### src/rtl/demux_4bit_1to2_stream_pkg.sv
// Shared definitions for the 1-to-2 stream demultiplexer.
//   DEF_WIDTH / DEF_DEPTH / DEF_CNT_W : default data width, FIFO depth, counter width
//   SEL_OUT0 / SEL_OUT1               : in_sel encodings that pick output 0 / output 1
package demux_defs;

    localparam int   DEF_WIDTH = 4;
    localparam int   DEF_DEPTH = 2;
    localparam int   DEF_CNT_W = 8;

    localparam logic SEL_OUT0  = 1'b0;
    localparam logic SEL_OUT1  = 1'b1;

endpackage

### src/rtl/stream_fifo_sync.sv
// Small synchronous FIFO used as the buffer behind each demux output.
//   clk, rst_n : clock, asynchronous active-low reset (empties the FIFO)
//   push       : write push_data (ignored while full)
//   pop        : drop the head (ignored while empty)
//   head_data  : oldest entry; when empty, the last value popped (0 after reset)
//   full/empty : occupancy == DEPTH / occupancy == 0
// DEPTH must be a power of two (>= 2) so the pointers wrap naturally.
module stream_fifo_sync #(
    parameter int WIDTH = 4,
    parameter int DEPTH = 2
) (
    input  logic             clk,
    input  logic             rst_n,
    input  logic             push,
    input  logic [WIDTH-1:0] push_data,
    input  logic             pop,
    output logic [WIDTH-1:0] head_data,
    output logic             full,
    output logic             empty
);

    localparam int          PW       = $clog2(DEPTH);
    localparam int          OW       = PW + 1;
    localparam logic [PW:0] FULL_OCC = OW'(DEPTH);

    logic [DEPTH-1:0][WIDTH-1:0] mem_q, mem_d;
    logic [PW-1:0]               wr_q, wr_d, rd_q, rd_d;
    logic [PW:0]                 occ_q, occ_d;
    logic [WIDTH-1:0]            last_q, last_d;
    logic                        do_push, do_pop;

    assign full    = (occ_q == FULL_OCC);
    assign empty   = (occ_q == '0);
    // No full-bypass: a full FIFO refuses a write even if it pops this cycle.
    assign do_push = push & ~full;
    assign do_pop  = pop & ~empty;

    // Hold the last popped value on the head while empty so the output bus
    // does not show stale, already-consumed storage.
    assign head_data = empty ? last_q : mem_q[rd_q];

    always_comb begin
        mem_d  = mem_q;
        wr_d   = wr_q;
        rd_d   = rd_q;
        occ_d  = occ_q;
        last_d = last_q;
        if (do_push) begin
            mem_d[wr_q] = push_data;
            wr_d        = wr_q + PW'(1);
        end
        if (do_pop) begin
            last_d = mem_q[rd_q];
            rd_d   = rd_q + PW'(1);
        end
        case ({do_push, do_pop})
            2'b10:   occ_d = occ_q + OW'(1);
            2'b01:   occ_d = occ_q - OW'(1);
            default: occ_d = occ_q;
        endcase
    end

    always_ff @(posedge clk or negedge rst_n) begin
        if (!rst_n) begin
            mem_q  <= '0;
            wr_q   <= '0;
            rd_q   <= '0;
            occ_q  <= '0;
            last_q <= '0;
        end else begin
            mem_q  <= mem_d;
            wr_q   <= wr_d;
            rd_q   <= rd_d;
            occ_q  <= occ_d;
            last_q <= last_d;
        end
    end

endmodule

### src/rtl/demux_4bit_1to2_stream.sv
// Registered 1-to-2 stream demultiplexer with per-output transfer counters.
//   clk, rst_n                : clock, asynchronous active-low reset
//   in_data/in_sel/in_valid   : input beat, destination select, producer valid
//   in_ready                  : beat accepted this cycle (depends on in_sel, never on in_valid)
//   outN_data/outN_valid      : head of output FIFO N / FIFO N non-empty
//   outN_ready                : consumer N takes the head
//   cnt0/cnt1                 : completed output transfers, wrapping counters
module demux_4bit_1to2_stream
    import demux_defs::*;
#(
    parameter int WIDTH = DEF_WIDTH,
    parameter int DEPTH = DEF_DEPTH,
    parameter int CNT_W = DEF_CNT_W
) (
    input  logic             clk,
    input  logic             rst_n,
    input  logic [WIDTH-1:0] in_data,
    input  logic             in_sel,
    input  logic             in_valid,
    output logic             in_ready,
    output logic [WIDTH-1:0] out0_data,
    output logic             out0_valid,
    input  logic             out0_ready,
    output logic [WIDTH-1:0] out1_data,
    output logic             out1_valid,
    input  logic             out1_ready,
    output logic [CNT_W-1:0] cnt0,
    output logic [CNT_W-1:0] cnt1
);

    localparam int                 NUM_OUT  = 2;
    localparam logic [NUM_OUT-1:0] LANE_SEL = {SEL_OUT1, SEL_OUT0};

    logic [NUM_OUT-1:0]            push, pop, full, empty, out_ready;
    logic [NUM_OUT-1:0][WIDTH-1:0] head;
    logic [NUM_OUT-1:0][CNT_W-1:0] cnt_q, cnt_d;
    logic                          in_fire;

    assign out_ready = {out1_ready, out0_ready};

    // Gated by rst_n so the producer sees no acceptance while reset is held.
    assign in_ready = rst_n & ~full[in_sel];
    assign in_fire  = in_valid & in_ready;

    for (genvar g = 0; g < NUM_OUT; g++) begin : g_out
        assign push[g]  = in_fire & (in_sel == LANE_SEL[g]);
        assign pop[g]   = out_ready[g] & ~empty[g];
        assign cnt_d[g] = pop[g] ? cnt_q[g] + CNT_W'(1) : cnt_q[g];

        stream_fifo_sync #(
            .WIDTH (WIDTH),
            .DEPTH (DEPTH)
        ) u_fifo (
            .clk       (clk),
            .rst_n     (rst_n),
            .push      (push[g]),
            .push_data (in_data),
            .pop       (pop[g]),
            .head_data (head[g]),
            .full      (full[g]),
            .empty     (empty[g])
        );
    end

    always_ff @(posedge clk or negedge rst_n) begin
        if (!rst_n) begin
            cnt_q <= '0;
        end else begin
            cnt_q <= cnt_d;
        end
    end

    assign out0_data  = head[0];
    assign out1_data  = head[1];
    assign out0_valid = ~empty[0];
    assign out1_valid = ~empty[1];
    assign cnt0       = cnt_q[0];
    assign cnt1       = cnt_q[1];

endmodule

### config.mk
export PLATFORM = asap7
export DESIGN_NAME = demux_4bit_1to2_stream
export DESIGN_NICKNAME = d
export VERILOG_FILES = /design/src/rtl/demux_4bit_1to2_stream_pkg.sv /design/src/rtl/stream_fifo_sync.sv /design/src/rtl/demux_4bit_1to2_stream.sv
export SDC_FILE = /design/constraint.sdc
export NUM_CORES = 1
export LEC_CHECK = 0
export BUFFER_PORTS_ARGS = -buffer_cell BUFx2_ASAP7_75t_R
export CAP_MARGIN = 0
export CORE_MARGIN = 1
export CORE_UTILIZATION = 52
export CORNER = TC
export CTS_CLUSTER_SIZE = 30
export DETAILED_ROUTE_END_ITERATION = 10
export PLACE_DENSITY_LB_ADDON = 0.3
export SETUP_SLACK_MARGIN = 2.0
export SLEW_MARGIN = 20
export SYNTH_ARGS = -nofsm -noshare
export SYNTH_HDL_FRONTEND = slang
export SYNTH_SLANG_ARGS = --single-unit
### constraint.sdc
# times in ps, capacitances in fF
create_clock -name clk -period 330 [get_ports clk]
set_clock_uncertainty 5 [all_clocks]
set_input_delay 49.5 -clock clk [delete_from_list [all_inputs] [get_ports clk]]
set_output_delay 49.5 -clock clk [all_outputs]
set_load 1 [all_outputs]
After elaboration in Yosys (flattened, before gate mapping)
Index checks and enable logic that the tools add are counted.
{"block": "word_totals", "regBits": 48, "out_inout_bits": 27, "word_cells": 75}
{"block": "classes", "add_sub_neg": 10, "n_lt_le_gt_ge": 7, "n_eq_ne": 6, "n_mux": 16, "bitwise_logic": 16, "reduce_logical": 6}
{"operator": "4-bit two-way mux", "count": 8}
{"operator": "8-bit by 1-bit adder with 8-bit output, second input constant", "count": 2}
{"operator": "8-bit bitwise mux", "count": 2}
{"operator": "1-bit AND", "count": 10}
{"operator": "1-bit by 2-bit less-than comparator with 1-bit output, second input constant", "count": 5}
{"operator": "4-bit demux with 1-bit select", "count": 2}
{"operator": "2-bit == test, second input constant", "count": 4}
{"operator": "2-bit one-hot mux with 2 select lines", "count": 2}
{"operator": "1-bit NOT", "count": 6}
{"operator": "1-bit adder, second input constant", "count": 4}
{"operator": "2-bit by 1-bit adder with 2-bit output, second input constant", "count": 2}
{"operator": "2-bit by 1-bit == test with 1-bit output, second input constant", "count": 2}
{"operator": "2-bit logical NOT", "count": 2}
{"operator": "2-bit nonzero test", "count": 2}
{"operator": "2-bit by 1-bit subtractor with 2-bit output, second input constant", "count": 2}
{"operator": "1-bit >= comparator, second input constant", "count": 2}
{"operator": "1-bit logical AND", "count": 2}
{"operator": "1-bit two-way mux", "count": 2}

Longest topological paths before layout
{"block": "logic_depth", "word_depth": 10, "mapped_depth": 6, "ltp_nobuf": 5}

Hierarchy
Synthesis repeated with hierarchy kept, for this count alone.
{"block": "unflattened", "cells_unflattened": 252, "hier_area_um2": 36.523}
{"mod": "stream_fifo_sync (g_out[0].u_fifo)", "instances": 1, "cells_per_inst": 88, "area_each_um2": 12.466, "seq_area_each_um2": 6.065}
{"mod": "stream_fifo_sync (g_out[1].u_fifo)", "instances": 1, "cells_per_inst": 87, "area_each_um2": 12.408, "seq_area_each_um2": 6.065}
{"mod": "demux_4bit_1to2_stream", "instances": 1, "cells_per_inst": 77, "area_each_um2": 11.649, "seq_area_each_um2": 6.065}

Least setup slack after synthesis
No wires, ideal clock.
{"block": "synth_path", "path_kind": "register to register", "start": "register g_out[1].u_fifo.occ_q[0]", "end": "register cnt_q, in the netlist cnt1[7]", "setup_ps": 24.6, "arrival_ps": 215.7, "t_required_ps": 300.4, "path_slack_ps": 84.6, "path_stages_with_launch": 5, "period_less_slack_ps": 245.4, "path_cell_list": "DFFASRHQNx1 -> AND2x2 -> OR4x2 -> OR4x1 -> XNOR2x1"}
{"block": "synth_between", "elab_chain_len": 3}
{"item": "start: declaration", "line_no": "stream_fifo_sync.sv:28", "text": "logic [PW:0] occ_q, occ_d;"}
{"item": "start signal: assignment", "line_no": "stream_fifo_sync.sv:68", "text": "occ_q <= '0;"}
{"item": "start signal: assignment", "line_no": "stream_fifo_sync.sv:74", "text": "occ_q <= occ_d;"}
{"item": "2-bit logical NOT", "line_no": "stream_fifo_sync.sv:33", "text": "assign empty = (occ_q == '0);"}
{"item": "1-bit NOT", "line_no": "demux_4bit_1to2_stream.sv:47", "text": "assign pop[g] = out_ready[g] & ~empty[g];"}
{"item": "1-bit AND", "line_no": "demux_4bit_1to2_stream.sv:47"}
{"item": "end signal: assignment", "line_no": "demux_4bit_1to2_stream.sv:69", "text": "cnt_q <= cnt_d;"}
{"item": "end: declaration", "line_no": "demux_4bit_1to2_stream.sv:36", "text": "logic [NUM_OUT-1:0][CNT_W-1:0] cnt_q, cnt_d;"}
Every way passes these cells.
A chain may end at the register's enable or synchronous reset.

Worst setup path after layout
{"block": "layout_path", "start": "register g_out[1].u_fifo.occ_q[0]", "end": "output port out1_data[2]"}
{"block": "layout_between", "elab_chain_len": 2}
{"item": "2-bit logical NOT", "line_no": "stream_fifo_sync.sv:33"}
{"item": "4-bit two-way mux", "line_no": "stream_fifo_sync.sv:40", "text": "assign head_data = empty ? last_q : mem_q[rd_q];"}
{"item": "end: declaration", "line_no": "demux_4bit_1to2_stream.sv:24", "text": "output logic [WIDTH-1:0] out1_data,"}
Every way passes these cells.

==> run summary <==
status - completed
FP Rows - 30
CP Capture Type - primary output
Sw Pwr - 324.7 µW
io pins - 37
fmax - 3234 MHz
share of power burned in registers - 42.8%
PostCTS Resize Cnt - 0
cells on worst reg2reg path - 6
Vias - 2273
Post-layout nets - 335
crit path time final - 309.2 ps
Post-DP Area - 41.47 µm²
layout overhead on the synthesized area - 18.87%
clock network power share - 9.2%
startpoint types - flop
synthesized instance count - 241
Min-Delay Endpoint - g_out[1].u_fifo.mem_q[3]
Slew headroom - 57.05%
pin count of the biggest net entering global routing - 49
RePlAce Congestion - 0.5317
CTS tree - done
worst-case clock buffer depth - 2
number of global-route vias before repair - 2189
Die Span Y - 10.26 µm
Via density - 5.889
LEAKAGE - 24.76 nW
VDD IR max - 0.003652 V
die width - 10.26 µm
CP bufs+invs - 2
register area share after synthesis - 51.32%
maxcap violations - 0
Final Setup Violations - 0
H-tree depth - 2
cell family with most CP delay - flip-flops
CP Max Fanout - 10
# DRC - 0
CP required - 276 ps
first-pass GRT wire length - 940 µm
die area - 105.2 µm²
Yosys cell types - 22
post-synth design cell area - 35.46 µm²
Final period util - 93.70%
fill cell count - 365
register area - 18.20 µm²
drt wl/cell - 1.438 µm
leading area contributor after synthesis - DFFASRHQNx1
Syn. warnings - 1
worst r2r dst - g_out[1].u_fifo.last_q[1]
Least-Margin Pin Slew - 137.4 ps
internal power - 577.6 µW
crit path cell chain - AND2x2 -> INVx3 -> NOR2x1 -> AO21x1 -> BUFx2
critical path's slowest cell - DFFASRHQNx1
WS Path Type - reg -> out
Net Sw Frac - 35.99%
worst flop-to-flop path startpoint - g_out[1].u_fifo.occ_q[0]
Root Driver - BUFx2
drt initial violations - 44
Synth top area share - 51.32%
antenna viol nets, final - 0
ranking of synthesized cells by area - DFFASRHQNx1 (51%), AO21x1 (6.9%), XNOR2x2 (6.3%)
worst hold start - in_data[3]
r2r setup slk - 72 ps
Final HPWL DP - 420.4 µm
Mapped Avg Cell Area - 0.1471 µm²
CTS Buf Count - 5
# port buffers - 36
Antenna Cells - 0
CTS clk-pin slew, worst paths - 41 ps
worst hold slack - 7.010 ps
Multi-input gate area - 14.81 µm²
Clock Latency Late Sink - 56 ps
count of pins over their slew limit - 0
worst stage delay on the critical path - 83 ps
Comb pwr share - 48.0%
cell area after layout - 42.15 µm²
Final Hold Vio Count - 0
Final TNS setup - 0 ps
Post-Route WL - 555 µm
class of the worst hold path - in -> reg
Cell Pwr Density - 21410 nW/µm²
clk sinks - 48
CP arrival - 255 ps
total core area - 66.48 µm²
grt ovf - 0
Post-CTS Hold Buffers - 0
drt pass-1 iters - 2
#FFs+latches synth - 48
RSZ-0062 raised after global routing - no
postcts setup bufs - 0
hold path cells - 2
total track usage - 7.099%
fraction of layout cells with a size suffix above 1 - 29.14%
Starting Density - 53.33%
==> how the worst max path moves through the flow <==
stage	start	end	slack [ps]	depth (start not counted)
2_1_floorplan	g_out[1].u_fifo.occ_q[0]	cnt1[7]	85	4
3_3_place_gp	g_out[1].u_fifo.occ_q[0]	cnt1[7]	81	4
3_5_place_dp	g_out[1].u_fifo.occ_q[0]	cnt1[7]	77	4
4_1_cts	g_out[1].u_fifo.occ_q[0]	out1_data[2]	20	5
5_1_grt	g_out[1].u_fifo.occ_q[0]	out1_data[2]	10	5
6_report	g_out[1].u_fifo.occ_q[0]	out1_data[2]	21	5
==> metrics by stage <==
stage | setup slack [ps] | power, mW | cells | util, %
6_report | 20.79 | 0.9024 | 386 | 63.40
4_1_cts | 20.06 | 0.9068 | 386 | 63.40
3_3_place_gp | 81.18 | 0.8195 | 378 | 62.37
3_5_place_dp | 77.47 | 0.8267 | 378 | 62.37
5_1_grt | 9.917 | 0.9388 | 386 | 63.40
2_1_floorplan | 84.63 | 0.7252 | 288 | -
==> cells in the mapped netlist (all sizes together) <==
cell type / n
DFFASRHQN: 48
INV: 38
AO21: 28
NAND2: 21
NOR2: 20
XNOR2: 18
OA21: 16
AND3: 10
BUF: 9
AND2: 8
OR3: 8
OA211: 4
OAI21: 4
OR4: 4
XOR2: 2
AOI21: 1
OR5: 1
TIEHI: 1
==> layout make-up <==
cell class / count / share of cell area, %
inverter: 38 / 4.082
multi-input combinational: 145 / 35.14
timing repair buffer: 39 / 6.849
sequential: 48 / 43.17
tap: 60 / 4.151
clock buffer: 8 / 1.626
tie: 48 / 4.981
==> per-layer routing <==
metal  track usage (%)  up-vias  wire length [µm]
M1                   -      872                 -
M2               15.65     1253               206
M3               14.16      122               275
M4               2.309       26                47
M5               2.734        0                27
M6                   0        0                 0
M7                   0        -                 0
==> cell usage in the layout, fill, tap and decap left out, drive strengths merged <==
cell type,Yosys,layout
DFFASRHQN,48,48
TIEHI,1,48
BUF,9,47
INV,38,38
AO21,28,28
NAND2,21,21
NOR2,20,20
XNOR2,18,18
OA21,16,16
AND3,10,10
OR3,8,8
AND2,8,8
OA211,4,4
OAI21,4,4
OR4,4,4
XOR2,2,2
AOI21,1,1
OR5,1,1
==> power by group through the flow <==
stage,clock network (mW),registers (mW),logic (mW)
floorplan,0,0.369,0.356
global placement,0,0.391,0.429
detailed placement,0,0.393,0.433
CTS,0.0843,0.386,0.436
global route,0.0890,0.393,0.457
finish,0.0827,0.386,0.433
==> sequential cells by signal, indices dropped and copies added, names as in the netlist <==
name	cells
g_out.u_fifo.mem_q	16
g_out.u_fifo.wr_q	2
g_out.u_fifo.last_q	8
cnt0	8
g_out.u_fifo.rd_q	2
g_out.u_fifo.occ_q	4
cnt1	8
==> cell families after synthesis <==
kind of cell | synth area share, %
AND/OR/NAND/NOR | 18.09
buffers and inverters | 6.785
XOR/XNOR | 9.211
AO/OA/AOI/OAI | 14.47
flip-flops | 51.32
other | 0.1234
Note: power is estimated with default switching activity, not from simulation.
